**src/rtl/fifo_rd_adapter_pkg.sv**
```systemverilog
// Shared types and constants for the fifo read adapter.
// Packet framing (pkt_len/m_last) is enabled by defining FIFO_RD_ADAPTER_LAST_EN.
package fifo_rd_adapter_pkg;

    localparam int unsigned ADPT_BUF_DEPTH = 2;

    // Encoding equals the number of buffered words, so occupancy arithmetic can use it directly.
    typedef enum logic [1:0] {
        EMPTY = 2'd0,
        ONE   = 2'd1,
        TWO   = 2'd2
    } fifo_rd_occ_t;

    function automatic logic [1:0] occ_count(input fifo_rd_occ_t occ);
        return logic'(occ[1]) ? 2'd2 : {1'b0, occ[0]};
    endfunction

endpackage

```
**src/rtl/fifo_rd_adapter_if.sv**
```systemverilog
// Fifo read port plus valid/ready stream bundle; master = adapter side, slave = fifo/sink side.
// pkt_len and m_last exist only when FIFO_RD_ADAPTER_LAST_EN is defined.
interface fifo_rd_adapter_if #(
    parameter int unsigned WORD_WDT    = 64,
    parameter int unsigned PKT_LEN_WDT = 16
);
    logic                fifo_empty;
    logic                fifo_rd;
    logic [WORD_WDT-1:0] fifo_word;
    logic                m_valid;
    logic                m_ready;
    logic [WORD_WDT-1:0] m_data;
`ifdef FIFO_RD_ADAPTER_LAST_EN
    logic [PKT_LEN_WDT-1:0] pkt_len;
    logic                   m_last;
`endif

    if (WORD_WDT < 1 || PKT_LEN_WDT < 1) begin : g_bad_width
        $error("fifo_rd_adapter_if: widths must be at least 1");
    end

    modport master (
        input  fifo_empty, fifo_word, m_ready,
        output fifo_rd, m_valid, m_data
`ifdef FIFO_RD_ADAPTER_LAST_EN
        , input pkt_len, output m_last
`endif
    );

    modport slave (
        output fifo_empty, fifo_word, m_ready,
        input  fifo_rd, m_valid, m_data
`ifdef FIFO_RD_ADAPTER_LAST_EN
        , output pkt_len, input m_last
`endif
    );

endinterface

```
**src/rtl/fifo_rd_pkt_cnt.sv**
```systemverilog
// Beat counter for packet framing: flags the last beat of each pkt_len-beat packet.
// Instantiated only when FIFO_RD_ADAPTER_LAST_EN is defined.
module fifo_rd_pkt_cnt #(
    parameter int unsigned PKT_LEN_WDT = 16
) (
    input  logic                   clk,
    input  logic                   rst_n,
    input  logic                   pop,
    input  logic [PKT_LEN_WDT-1:0] pkt_len,
    output logic                   last
);
    logic [PKT_LEN_WDT-1:0] cnt;

    // A length of 0 or 1 makes every beat a single-beat packet.
    assign last = (pkt_len <= PKT_LEN_WDT'(1)) || (cnt == pkt_len - PKT_LEN_WDT'(1));

    always_ff @(posedge clk) begin
        if (!rst_n) begin
            cnt <= '0;
        end else if (pop) begin
            cnt <= last ? '0 : cnt + PKT_LEN_WDT'(1);
        end
    end

endmodule

```
**src/rtl/fifo_rd_adapter.sv**
```systemverilog
// Turns a 1-cycle-latency fifo read port into a valid/ready stream via a 2-entry buffer.
// Define FIFO_RD_ADAPTER_LAST_EN to add pkt_len/m_last packet framing.
module fifo_rd_adapter
    import fifo_rd_adapter_pkg::*;
#(
    parameter int unsigned WORD_WDT    = 64,
    parameter int unsigned PKT_LEN_WDT = 16
) (
    input  logic                clk,
    input  logic                rst_n,
    fifo_rd_adapter_if.master   bus
);
    fifo_rd_occ_t        occ, occ_nxt;
    logic                rd_pend;
    logic [WORD_WDT-1:0] head, tail;
    logic                valid, pop, push;
    logic [2:0]          fill;
    logic                head_ld, head_from_tail, tail_ld;

    if (WORD_WDT < 1 || PKT_LEN_WDT < 1) begin : g_bad_width
        $error("fifo_rd_adapter: widths must be at least 1");
    end

    assign valid = rst_n & (occ != EMPTY);
    assign pop   = valid & bus.m_ready;
    assign push  = rd_pend;

    // Words held or in flight after this edge; a new read is allowed only if it still fits.
    assign fill = {1'b0, occ_count(occ)} + {2'b0, rd_pend} - {2'b0, pop};

    assign bus.fifo_rd = rst_n & ~bus.fifo_empty & (fill < 3'(ADPT_BUF_DEPTH));
    assign bus.m_valid = valid;
    assign bus.m_data  = head;

    always_ff @(posedge clk) begin
        if (!rst_n) begin
            occ     <= EMPTY;
            rd_pend <= 1'b0;
        end else begin
            occ     <= occ_nxt;
            rd_pend <= bus.fifo_rd;
        end
    end

    always_comb begin
        occ_nxt        = occ;
        head_ld        = 1'b0;
        head_from_tail = 1'b0;
        tail_ld        = 1'b0;
        case (occ)
            EMPTY: begin
                if (push) begin
                    occ_nxt = ONE;
                    head_ld = 1'b1;
                end
            end
            ONE: begin
                case ({push, pop})
                    2'b10:   begin occ_nxt = TWO; tail_ld = 1'b1; end
                    2'b01:   occ_nxt = EMPTY;
                    2'b11:   head_ld = 1'b1;
                    default: ;
                endcase
            end
            TWO: begin
                // The read throttle keeps a push from arriving into TWO without a pop.
                if (pop) begin
                    head_ld        = 1'b1;
                    head_from_tail = 1'b1;
                    if (push) tail_ld = 1'b1;
                    else      occ_nxt = ONE;
                end
            end
            default: occ_nxt = EMPTY;
        endcase
    end

    always_ff @(posedge clk) begin
        if (!rst_n) begin
            head <= '0;
            tail <= '0;
        end else begin
            if (head_ld) head <= head_from_tail ? tail : bus.fifo_word;
            if (tail_ld) tail <= bus.fifo_word;
        end
    end

`ifdef FIFO_RD_ADAPTER_LAST_EN
    logic last_beat;

    fifo_rd_pkt_cnt #(.PKT_LEN_WDT(PKT_LEN_WDT)) u_pkt_cnt (
        .clk     (clk),
        .rst_n   (rst_n),
        .pop     (pop),
        .pkt_len (bus.pkt_len),
        .last    (last_beat)
    );

    assign bus.m_last = valid & last_beat;
`endif

endmodule

```
**src/flat_wrapper.sv**
```systemverilog
// flat-port wrapper written by rule: the top's interface ports become plain ports
module fifo_rd_adapter_flat import fifo_rd_adapter_pkg::*;
#(
    parameter int unsigned WORD_WDT    = 64,
    parameter int unsigned PKT_LEN_WDT = 16
)
  (clk, rst_n, bus_fifo_empty, bus_fifo_word, bus_m_ready, bus_fifo_rd, bus_m_valid, bus_m_data);
  fifo_rd_adapter_if #(.WORD_WDT(WORD_WDT), .PKT_LEN_WDT(PKT_LEN_WDT)) bus_i ();
  input  logic clk;
  input  logic rst_n;
  input wire logic [$bits(bus_i.fifo_empty)-1:0] bus_fifo_empty;
  input wire logic [$bits(bus_i.fifo_word)-1:0] bus_fifo_word;
  input wire logic [$bits(bus_i.m_ready)-1:0] bus_m_ready;
  output wire logic [$bits(bus_i.fifo_rd)-1:0] bus_fifo_rd;
  output wire logic [$bits(bus_i.m_valid)-1:0] bus_m_valid;
  output wire logic [$bits(bus_i.m_data)-1:0] bus_m_data;
  assign bus_i.fifo_empty = bus_fifo_empty;
  assign bus_i.fifo_word = bus_fifo_word;
  assign bus_i.m_ready = bus_m_ready;
  assign bus_fifo_rd = bus_i.fifo_rd;
  assign bus_m_valid = bus_i.m_valid;
  assign bus_m_data = bus_i.m_data;
  fifo_rd_adapter #(.WORD_WDT(WORD_WDT), .PKT_LEN_WDT(PKT_LEN_WDT)) u_core (.clk(clk), .rst_n(rst_n), .bus(bus_i));
endmodule
```
**config.mk**
```make
export PLATFORM = asap7
export DESIGN_NAME = fifo_rd_adapter_flat
export DESIGN_NICKNAME = d
export VERILOG_FILES = /design/src/rtl/fifo_rd_adapter_pkg.sv /design/src/rtl/fifo_rd_adapter_if.sv /design/src/rtl/fifo_rd_pkt_cnt.sv /design/src/rtl/fifo_rd_adapter.sv /design/src/flat_wrapper.sv
export SDC_FILE = /design/constraint.sdc
export NUM_CORES = 1
export LEC_CHECK = 0
export ABC_AREA = 1
export BUFFER_PORTS_ARGS = -buffer_cell BUFx2_ASAP7_75t_R
export CAP_MARGIN = 5
export CORE_MARGIN = 0.5
export CORE_UTILIZATION = 40
export CORNER = BC
export CTS_CLUSTER_DIAMETER = 25
export DETAILED_ROUTE_END_ITERATION = 12
export MAX_ROUTING_LAYER = M5
export PLACE_DENSITY_LB_ADDON = 0.2
export SLEW_MARGIN = 20
export SYNTH_ARGS = -nofsm -noshare
export SYNTH_HDL_FRONTEND = slang
export SYNTH_SLANG_ARGS = --single-unit
export TNS_END_PERCENT = 30
```
**constraint.sdc**
```tcl
# times in ps, capacitances in fF
create_clock -name clk -period 290 [get_ports clk]
set_input_delay 87 -clock clk [delete_from_list [all_inputs] [get_ports clk]]
set_output_delay 87 -clock clk [all_outputs]
set_load 0.5 [all_outputs]
```
* Yosys cells after proc, flatten, opt, wreduce, memory -nomap -nowiden *
Cells that the tools add are included.
W data, S select, Z words.

storage, ports and cells
  output and inout port bits = 66
  flip-flop bits (word level) = 131
  logic and storage cells = 39

cells by class
  $lt $le $gt $ge = 1
  bitwise gates (word level) = 5
  $add $sub $neg = 2
  reductions and logical operators = 3
  muxes and demuxes = 15
  equal/unequal tests = 9

operators by type and width
  operator              number
  $mux W64              1
  $mux W2               4
  $eq A2 B2 Y1 const B  3
  $mux W1               6
  $pmux W2 S3           1
  $and A1 B1 Y1         4
  $eq A2 B1 Y1 const B  2
  $ne A2 B1 Y1 const B  2
  $pmux W2 S2           1
  $reduce_and A4 Y1     1
  $add A2 B1 Y3         1
  $lt A3 B2 Y1 const B  1
  $ne A3 B2 Y1 const B  1
  $pmux W1 S3           1
  $sub A3 B1 Y3         1
  $logic_not A2 Y1      1
  $ne A2 B2 Y1 const B  1
  $pmux W1 S2           1
  $reduce_bool A2 Y1    1
  $not A1 Y1            1

* Longest topological paths before layout *
Gate-level depths: netlist of the first run.

  depth in word-level cells = 6
  gate-level depth with buffers = 9
  gate-level depth less buffers = 6

* Least setup slack after synthesis of the first run *
Ideal clock, no wire load.

  path kind = in2out
  start point = input bus_m_ready
  end point = output bus_fifo_rd
  buffers on the path = 2
  stages = 5
  data arrival time = 186.2 ps
  required time = 203.0 ps
  slack = 16.8 ps
  path through = BUFx2 -> NAND3x1 -> BUFx3 -> OA21x2 -> NOR3x1

on the way
  word-level cells in the longest chain between the ends = 4

RTL lines
  what           line                   source
  from (decl)    flat_wrapper.sv:13     input wire logic [$bits(bus_i.m_ready)-1:0] bus_m_ready;
  $and A1 B1 Y1  fifo_rd_adapter.sv:25  assign pop = valid & bus.m_ready;
  $sub A3 B1 Y3  fifo_rd_adapter.sv:29  assign fill = {1'b0, occ_count(occ)} + {2'b0, rd_pend} - {2'b0, pop};
  $lt A3 B2 Y1   fifo_rd_adapter.sv:31  assign bus.fifo_rd = rst_n & ~bus.fifo_empty & (fill < 3'(ADPT_BUF_DEPTH));
  $and A1 B1 Y1  fifo_rd_adapter.sv:31
  to (decl)      flat_wrapper.sv:14     output wire logic [$bits(bus_i.fifo_rd)-1:0] bus_fifo_rd;

Every way passes these cells.

* Worst setup path in the final report of the first run *
  start point = register u_core.occ[0]
  end point = output bus_fifo_rd

on the way
  word-level cells in the longest chain between the ends = 6

RTL lines
  what                                                   line                   source
  from (decl)                                            fifo_rd_adapter.sv:13  fifo_rd_occ_t occ, occ_nxt;
  from (signal assigned)                                 fifo_rd_adapter.sv:40  occ <= occ_nxt;
  branches (longest 3 deep; another with $add A2 B1 Y3)  --
  $sub A3 B1 Y3 *                                        fifo_rd_adapter.sv:29
  $lt A3 B2 Y1 *                                         fifo_rd_adapter.sv:31
  $and A1 B1 Y1 *                                        fifo_rd_adapter.sv:31

Mark *: on every way between the ends.

==> impl_metrics.csv, run 1 <==
group,metric,value,unit
status,outcome,"completed",
floorplan,initial_core_util,0.4024,
floorplan,die_area,326.2,sq um
setup_path,crit_top_cell,"AOI21x1",
drt,vias_per_cell,6.469,
synth,synth-simple-area-share,0.2966,
setup_path,path_cells,"BUFx6f > AOI21x1 > AOI21x1 > AO21x2 > NOR3x1 > BUFx3",
synth,yosys_warnings,1,
global_route,grt_pass1_wl,3722,um
sta,clock.fmax,3.541,GHz
synth,synth-seq-area-share,0.3281,
sta,maxSlewViolCount,0,
clock_network,cts_buffer_depth,2,
synth,synth.distinct_cells,17,
clock_network,cts_tree,"built",
finish,nets,1129,
sta,final-setup-viol-count,0,
placed_design,globalplace.congestion,0.5540,
setup_path,critical_path_required,203,ps
drt,maxUsedRoutingLayer,"M5",
min_path,worstHoldPathType,"input pin to flop",
clock_network,cts_made_buffers,17,
drt,drtIter0Drc,87,
clock_network,path_clk_slew,12,ps
finish,diodes,0,
global_route,overflow,0,
sta,max-slew-margin-rel,0.5189,
min_path,min_path_cells,3,
floorplan,fp-row-count,63,
setup_path,cpPeakStageDelay,46,ps
setup_path,crit_fanout,3,
placed_design,placed_area,127.0,sq um
clock_network,cts_root_buf,"BUFx4",
drt,ant_nets,0,
sta,finalCriticalPeriod,282.4,ps
power_and_ir_drop,irDropWorstVdd,0.004724,V
synth,syn-cell-area,116.4,sq um
synth,synth_fa_ha_area_frac,0,
floorplan,die_y,18.06,um
setup_path,crit_type,"flop to output port",
synth,synthCells,947,
setup_path,start_kind,"flop",
clock_network,cts.sinks,131,
sta,final.period_utilization,0.9739,
drt,drt_wl_total,2305,um
drt,dr.pass1.iters,4,
floorplan,ios,134,
power_and_ir_drop,leakage,0.08456,uW
drt,wl_m2,1000,um
synth,synth_comb_area_leader,"simple AND/OR/NAND/NOR gates",
placed_design,dpl.hpwl,1511,um
sta,grt_setup_unrepaired,"true",
power_and_ir_drop,p_per_area,15290,nW/um^2
clock_network,cts_htree_levels,4,
setup_path,worst_setup_path_end_kind,"output port",
synth,synth_compound_area_frac,0.2659,
drt,m4_length,129,um
drt,wl_per_cell,1.926,um
run,drv_cap,0,
drt,num_vias,7743,
synth,ys_ff_latch,131,
floorplan,core_area,289.3,sq um
clock_network,clk_latency,62,ps
synth,synth_xor_area_frac,0,
drt,m3_length,1112,um
finish,finalInstanceArea,134.9,sq um
sta,tightest_slew,153.9,ps
sta,skew,3.425,ps
finish,syn_to_final_growth,15.91,%
placed_design,portBuffers,133,
finish,layout-drive-gt1-share,0.2063,
synth,syn_nets,1015,
sta,hold_viol,0,
setup_path,critPathSlowestCell,"DFFHQNx2",
setup_path,crit_start,"u_core.occ[0]",
global_route,grt.total_usage,0.1176,
global_route,grt_pass1_vias,7404,
drt,drcViolationCount,0,
global_route,grt_start_max_net_pins,68,
setup_path,rr_worst_depth,9,
floorplan,die_x,18.06,um
setup_path,crit-reg2reg-launch,"u_core.occ[0]",
synth,syn_area_per_cell,0.1229,sq um
sta,tns,0,ps
setup_path,worstPathArrival,195,ps
min_path,hp-start,"bus_fifo_word[18]",
-- kinds of logic (layout without fill, tap and decap cells) --
kind of cell / Yosys count / in the layout
AOI/OAI and AO/OA: 266 / 266
buffers and inverters: 213 / 337
DFF: 131 / 131
and+or+nand+nor: 337 / 337
-- synthesized netlist by cell type (all sizes together) --
master	number	area [sq um]
NOR2	129	11.28
DFFHQN	131	38.20
NAND2	137	11.98
INV	134	5.876
NAND3	66	10.59
AND4	1	0.1021
NOR3	3	0.4811
OA21	1	0.1021
AOI21	69	8.048
OR2	1	0.08748
BUF	79	6.867
OAI21	194	22.63
AO21	2	0.1750
-- power by group --
group / internal, uW / switching, uW
sequential: 749 / 12.5
clock: 635 / 291
combinational: 144 / 231
-- state kept, by name, summed over array words and instances (netlist names) --
name,count
u_core.bus.m_data,64
u_core.tail,64
u_core.occ,2
u_core.push,1
-- path summary, 6_finish.rpt --
| check | end | slack, ps |
|---|---|---|
| min | u_core.tail[18] | 38 |
| max | bus_fifo_rd | 8 |
| min reg2reg | u_core.bus.m_data[5] | 47 |
| max reg2reg | u_core.tail[41] | 47 |
-- area by class of cell --
| type | count | area (sq um) |
|---|---|---|
| timing repair buffer | 174 | 14.48 |
| fill | 1546 | 154.4 |
| clock inverter | 2 | 0.1458 |
| tap | 126 | 3.674 |
| multi-input combinational | 603 | 66.06 |
| inverter | 134 | 5.949 |
| clock buffer | 27 | 6.401 |
| sequential | 131 | 38.23 |
-- per-stage QoR --
| step | instances | power, uW | hold slack (ps) | worst slack [ps] | util |
|---|---|---|---|---|---|
| floorplan | 947 | 1054 | 45.20 | 16.80 | - |
| global placement | 1156 | 1152 | 46.62 | 5.477 | 0.4390 |
| detailed placement | 1156 | 1152 | 46.84 | 4.261 | 0.4390 |
| CTS | 1191 | 2073 | 34.04 | 0.1231 | 0.4642 |
| global route | 1197 | 2120 | 33.20 | -1.511 | 0.4664 |
| finish | 1197 | 2063 | 37.51 | 7.576 | 0.4664 |
-- critical path: cells and delay by family, from the launching register on --
family,cells,cell delay (ps)
DFF,1,46
buffers and inverters,2,31
and+or+nand+nor,1,12
AOI/OAI and AO/OA,3,44
-- layer usage --
| metal | vias up | track usage |
|---|---|---|
| M7 | - | - |
| M6 | 0 | - |
| M5 | 0 | 0.02419 |
| M4 | 90 | 0.02469 |
| M3 | 301 | 0.1791 |
| M2 | 4153 | 0.2132 |
| M1 | 3199 | - |
-- what timing repair did --
item                                    CTS  global route
setup buffers                             6             6
pin swaps                                 1             6
resized for setup                         7             2
hold buffers                              0             0
endpoints found under the setup margin    1             1
-- layout by cell type, fill, tap and decap left out, drive strengths merged --
| cell type | count |
|---|---|
| OA21 | 1 |
| BUF | 201 |
| NAND2 | 137 |
| AO21 | 2 |
| DFFHQN | 131 |
| OAI21 | 194 |
| NOR2 | 129 |
| OR2 | 1 |
| NOR3 | 3 |
| INV | 136 |
| NAND3 | 66 |
| AND4 | 1 |
| AOI21 | 69 |
(Power assumes the default switching activity.)
==> run 2, diff against run 1 <==
--- a/config.mk
+++ b/config.mk
@@ -6,14 +6,13 @@
 export NUM_CORES = 1
 export LEC_CHECK = 0
 export ABC_AREA = 1
-export BUFFER_PORTS_ARGS = -buffer_cell BUFx2_ASAP7_75t_R
+export BUFFER_PORTS_ARGS = -buffer_cell BUFx4_ASAP7_75t_R
 export CAP_MARGIN = 5
 export CORE_MARGIN = 0.5
 export CORE_UTILIZATION = 40
 export CORNER = BC
 export CTS_CLUSTER_DIAMETER = 25
 export DETAILED_ROUTE_END_ITERATION = 12
-export MAX_ROUTING_LAYER = M5
 export PLACE_DENSITY_LB_ADDON = 0.2
 export SLEW_MARGIN = 20
 export SYNTH_ARGS = -nofsm -noshare
==> run 2 against run 1 <==
Sequential cell count unchanged. Maximum frequency shrank 1.1%. Wire length fell by 0.30%. Critical endpoint unchanged. Highest routed layer unchanged.
==> impl_metrics.csv, run 2 (same netlist as run 1, synthesis figures left out) <==
group,metric,value,unit
status,outcome,"completed",
clock_network,cts_buffer_depth,2,
setup_path,critPathTopFamily,"flip-flops",
drt,ant_nets,0,
placed_design,portBuffers,133,
global_route,grt_start_max_net_pins,68,
drt,m3_length,1116,um
sta,hold_viol,0,
floorplan,die_y,18.06,um
drt,wl_m2,983,um
setup_path,path_buf_inv,1,
finish,multi_input_area,66.00,sq um
clock_network,cts_made_buffers,17,
setup_path,worst_setup_path_end_kind,"output port",
drt,wl_per_cell,1.918,um
sta,grt_setup_unrepaired,"true",
sta,maxSlewViolCount,0,
finish,final_common_cell,"OAI21x1",
sta,max-slew-margin-rel,0.5403,
global_route,grt.total_usage,0.09020,
min_path,hp-start,"bus_fifo_word[24]",
sta,skew,3.363,ps
power_and_ir_drop,leakage,0.08869,uW
setup_path,worstPathArrival,199,ps
finish,utilization,0.4784,
global_route,overflow,0,
sta,final-setup-viol-count,0,
sta,setup_slack,4.319,ps
sta,final.period_utilization,0.9851,
finish,diodes,0,
finish,register_area,38.23,sq um
finish,syn_to_final_growth,18.89,%
clock_network,cts_htree_levels,4,
placed_design,dp_slack,0.3204,ps
power_and_ir_drop,p_per_area,14280,nW/um^2
setup_path,critical_path_required,203,ps
global_route,grt_pass1_wl,3714,um
floorplan,die_area,326.2,sq um
setup_path,rr_worst_depth,8,
setup_path,crit_type,"flop to output port",
placed_design,globalplace.congestion,0.5252,
setup_path,rr_endpoint,"u_core.tail[3]",
drt,drtIter0Drc,129,
drt,drcViolationCount,0,
floorplan,initial_core_util,0.4024,
global_route,grt_pass1_vias,7517,
setup_path,critPathSlowestCell,"DFFHQNx2",
finish,nets,1128,
min_path,worstHoldPathType,"input pin to flop",
setup_path,crit-reg2reg-launch,"u_core.occ[1]",
drt,m4_length,137,um
placed_design,dpl.hpwl,1547,um
clock_network,cts_root_buf,"BUFx4",
floorplan,ios,134,
floorplan,die_x,18.06,um
sta,tightest_slew,147.1,ps
setup_path,start_kind,"flop",
drt,dr.pass1.iters,6,
drt,drt_wl_total,2298,um
min_path,hold_end,"u_core.tail[24]",
floorplan,core_area,289.3,sq um
clock_network,cts.sinks,131,
clock_network,path_clk_slew,14,ps
setup_path,cpPeakStageDelay,54,ps
run,drv_cap,0,
drt,num_vias,7863,
sta,finalCriticalPeriod,285.7,ps
power_and_ir_drop,irDropWorstVdd,0.005580,V
clock_network,cts_tree,"built",
finish,layout-drive-gt1-share,0.2052,
sta,clock.fmax,3.500,GHz
setup_path,crit_fanout,5,
finish,fill_cells,1581,
floorplan,fp-row-count,63,
clock_network,clk_latency,63,ps
drt,vias_per_cell,6.563,
setup_path,path_cells,"NAND2x2 > NAND3x2 > OA21x2 > NOR3x1 > BUFx4f",
min_path,min_path_cells,3,
finish,mostFrequentLayoutCells,"OAI21x1, NAND2x1, BUFx4",
setup_path,ff2ff_setup_slack,41,ps
==> run 2: cell count changes in the layout (fill, tap and decap cells not counted), moves of 2 or more <==
cell / change
INVx5: +2
BUFx12: -3
INVx6: +2
BUFx4: +132
BUFx3: -5
BUFx2: -130
==> run 2: metal layers <==
| metal | share of wire | vias up | global-route usage |
|---|---|---|---|
| M5 | 0.027 | 0 | 0.02330 |
| M7 | 0 | - | 0 |
| M3 | 0.49 | 302 | 0.1793 |
| M4 | 0.060 | 93 | 0.02553 |
| M1 | - | 3199 | - |
| M6 | 0 | 0 | 0 |
| M2 | 0.43 | 4269 | 0.2117 |
==> run 2: worst register-to-register path: cells and delay by family, from the launching register on <==
family                 cells  stage delay, ps
AOI/OAI and AO/OA          2              27
buffers and inverters      3              81
DFF                        1              54
and+or+nand+nor            3              73
==> run 2: what timing repair did <==
action	in CTS	in global routing
setup buffers	4	3
hold endpoints to repair	0	0
resized for setup	6	2
setup endpoints to repair	1	1
pin swaps	4	3
hold buffers	0	0
==> run 2: worst max-delay path by stage <==
stage / slack [ps] / startpoint / end / cells after the start
detailed placement: 0.3 / bus_m_ready / u_core.tail[4] / 7
floorplan: 17 / bus_m_ready / bus_fifo_rd / 5
finish: 4 / u_core.occ[1] / bus_fifo_rd / 5
global route: -2 / u_core.occ[1] / bus_fifo_rd / 5
CTS: 0.3 / u_core.occ[0] / bus_fifo_rd / 5
global placement: 4 / rst_n / u_core.bus.m_data[19] / 8
==> run 2: through the flow <==
step / power [uW] / instance area, sq um / instances / setup TNS, ps / hold WS, ps
6_report: 1976 / 138.4 / 1198 / 0 / 40.07
5_1_grt: 2031 / 138.4 / 1198 / -2.167 / 36.35
4_1_cts: 1990 / 138.1 / 1195 / 0 / 38.42
3_5_place_dp: 1192 / 132.0 / 1160 / 0 / 46.81
3_3_place_gp: 1192 / 132.0 / 1160 / 0 / 46.65
2_1_floorplan: 1054 / 116.4 / 947 / 0 / 45.20
==> run 2: where the power goes <==
group	switching [uW]	internal, uW
registers	13.0	749
logic	230	182
clock network	307	494
==> run 2: final cells by class <==
type                       count  area share
inverter                     134     0.04277
sequential                   131      0.2762
multi-input combinational    603      0.4769
timing repair buffer         173      0.1369
clock inverter                 8    0.005267
tap                          126     0.02655
clock buffer                  23     0.03539
==> run 3, diff against run 2 <==
--- a/config.mk
+++ b/config.mk
@@ -9,7 +9,7 @@
 export BUFFER_PORTS_ARGS = -buffer_cell BUFx4_ASAP7_75t_R
 export CAP_MARGIN = 5
 export CORE_MARGIN = 0.5
-export CORE_UTILIZATION = 40
+export CORE_UTILIZATION = 58
 export CORNER = BC
 export CTS_CLUSTER_DIAMETER = 25
 export DETAILED_ROUTE_END_ITERATION = 12
==> run 3 against run 2 <==
The run now ends with setup timing unresolved. Combinational power is 2% lower. Via count is 1.8% higher. Non-clock buffer count is 2 higher. Power is 3.3% lower. Register-to-register slack better by 11 ps. Clock power is 7.2% lower. Cell area is 1.1% lower. Critical endpoint unchanged. Largest power group is now sequential cells.
==> impl_metrics.csv, run 3 (same netlist as run 1, synthesis figures left out) <==
group,metric,value,unit
setup_path,ff2ff_setup_slack,52,ps
setup_path,crit_top_cell,"AOI21x1",
clock_network,clk_latency,61,ps
placed_design,globalplace.congestion,0.5472,
setup_path,path_cells,"BUFx3 > AOI21x1 > AOI21x1 > AO21x2 > NOR3x1 > BUFx4f",
min_path,hold_end,"u_core.tail[23]",
sta,final.period_utilization,1.008,
sta,hold_viol,0,
drt,m3_length,1029,um
sta,tightest_slew,135.2,ps
global_route,grt_start_max_net_pins,68,
setup_path,critPathTopFamily,"flip-flops",
floorplan,ios,134,
power_and_ir_drop,p_sw_frac,0.2667,
setup_path,start_kind,"flop",
global_route,grt.total_usage,0.1155,
setup_path,worst_setup_path_end_kind,"output port",
min_path,hp-start,"bus_fifo_word[23]",
finish,stdcell_count,1177,
sta,clock.fmax,3.420,GHz
finish,layout-drive-gt1-share,0.2060,
sta,finalCriticalPeriod,292.4,ps
clock_network,cts_made_buffers,17,
power_and_ir_drop,clockPowerShare,0.390,
setup_path,worstPathArrival,205,ps
floorplan,die_y,15.17,um
floorplan,die_x,15.17,um
setup_path,rr_worst_depth,7,
min_path,worstHoldPathType,"input pin to flop",
power_and_ir_drop,power_switching,509.6,uW
clock_network,path_clk_slew,13,ps
drt,dr.pass1.iters,6,
clock_network,cts.sinks,131,
clock_network,cts_root_buf,"BUFx4",
floorplan,die_area,230.0,sq um
drt,wl_m2,810,um
global_route,grt_pass1_wl,3427,um
drt,m4_length,180,um
finish,syn_to_final_growth,17.57,%
clock_network,cts_hold_buf,0,
setup_path,crit-reg2reg-launch,"u_core.occ[0]",
floorplan,initial_core_util,0.5883,
status,outcome,"complete, but fails checks",
min_path,min_path_cells,3,
finish,diodes,0,
sta,setup_slack,-2.428,ps
drt,vias_per_cell,6.804,
finish,nets,1130,
setup_path,path_depth,6,
setup_path,crit_type,"flop to output port",
setup_path,cpPeakStageDelay,53,ps
drt,drt_wl_total,2091,um
sta,max-slew-margin-rel,0.5774,
placed_design,portBuffers,133,
setup_path,critPathSlowestCell,"DFFHQNx2",
power_and_ir_drop,p_per_area,13960,nW/um^2
clock_network,cts_htree_levels,4,
clock_network,cts_buffer_depth,2,
sta,tns,-2.428,ps
run,drv_cap,0,
setup_path,path_buf_inv,2,
sta,maxSlewViolCount,0,
drt,wl_per_cell,1.777,um
floorplan,fp-row-count,52,
drt,ant_nets,0,
finish,mostFrequentLayoutCells,"OAI21x1, NAND2x1, BUFx4",
setup_path,rr_endpoint,"u_core.bus.m_data[53]",
power_and_ir_drop,combPwrFrac,0.211,
power_and_ir_drop,irDropWorstVdd,0.005058,V
drt,num_vias,8008,
power_and_ir_drop,leakage,0.08737,uW
global_route,grt_pass1_vias,7366,
setup_path,crit_fanout,4,
floorplan,core_area,197.9,sq um
clock_network,cts_tree,"built",
placed_design,dpl.hpwl,1425,um
sta,skew,3.310,ps
placed_design,dp_cells,1142,
power_and_ir_drop,p_seq_frac,0.399,
power_and_ir_drop,p_int,1401,uW
sta,grt_setup_unrepaired,"true",
finish,final_common_cell,"OAI21x1",
status,violations,"setup timing",
drt,drtIter0Drc,131,
drt,drcViolationCount,0,
sta,final-setup-viol-count,1,
global_route,overflow,0,
setup_path,critical_path_required,203,ps
## run 3: layout make-up
cell class	count	area, sq um
clock buffer	29	5.147
clock inverter	1	0.07290
fill	1077	61.00
inverter	134	5.919
multi-input combinational	603	66.06
sequential	131	38.21
tap	104	3.033
timing repair buffer	175	18.43
## run 3: worst max-delay path by stage
stage	slack, ps	from	end
3_3_place_gp	3	rst_n	bus_fifo_rd
2_1_floorplan	17	bus_m_ready	bus_fifo_rd
6_report	-2	u_core.occ[1]	bus_fifo_rd
3_5_place_dp	2	rst_n	bus_fifo_rd
5_1_grt	-10	u_core.occ[1]	bus_fifo_rd
4_1_cts	-4	u_core.occ[1]	bus_fifo_rd
## run 3: per-stage QoR
stage               power, uW  utilization  cell area, sq um  hold slack (ps)  worst slack (ps)
finish                   1911       0.6917             136.9            42.18            -2.428
detailed placement       1183       0.6622             131.0            46.95             1.870
global route             1961       0.6917             136.9            39.50            -10.28
CTS                      1919       0.6913             136.8            40.95            -3.639
global placement         1181       0.6622             131.0            46.50             3.122
floorplan                1054            -             116.4            45.20             16.80
## run 3: worst min-delay path, delay by kind of cell
family / cells / cell delay, ps
buffers and inverters: 1 / 17
AO/OA/AOI/OAI: 2 / 12
## run 3: power by group through the flow
stage / combinational [uW] / clock, uW / sequential, uW
6_report: 403 / 744 / 763
5_1_grt: 422 / 775 / 764
4_1_cts: 404 / 751 / 763
3_5_place_dp: 400 / 0 / 783
3_3_place_gp: 399 / 0 / 782
2_1_floorplan: 273 / 0 / 781
## run 3: what timing repair did
action                                  CTS  global route
gates resized for setup                   7             0
hold endpoints to repair                  0             0
setup buffers                             4             1
pin swaps                                 2             2
endpoints found under the setup margin    1             1
gates cloned                              0             0
## run 3: metal layers
metal,vias up,part of all wire,GRT usage
M1,3203,-,-
M2,4320,0.39,0.2722
M3,394,0.49,0.2298
M4,91,0.086,0.02729
M5,0,0.033,0.03477
M6,0,0,0
M7,-,0,0
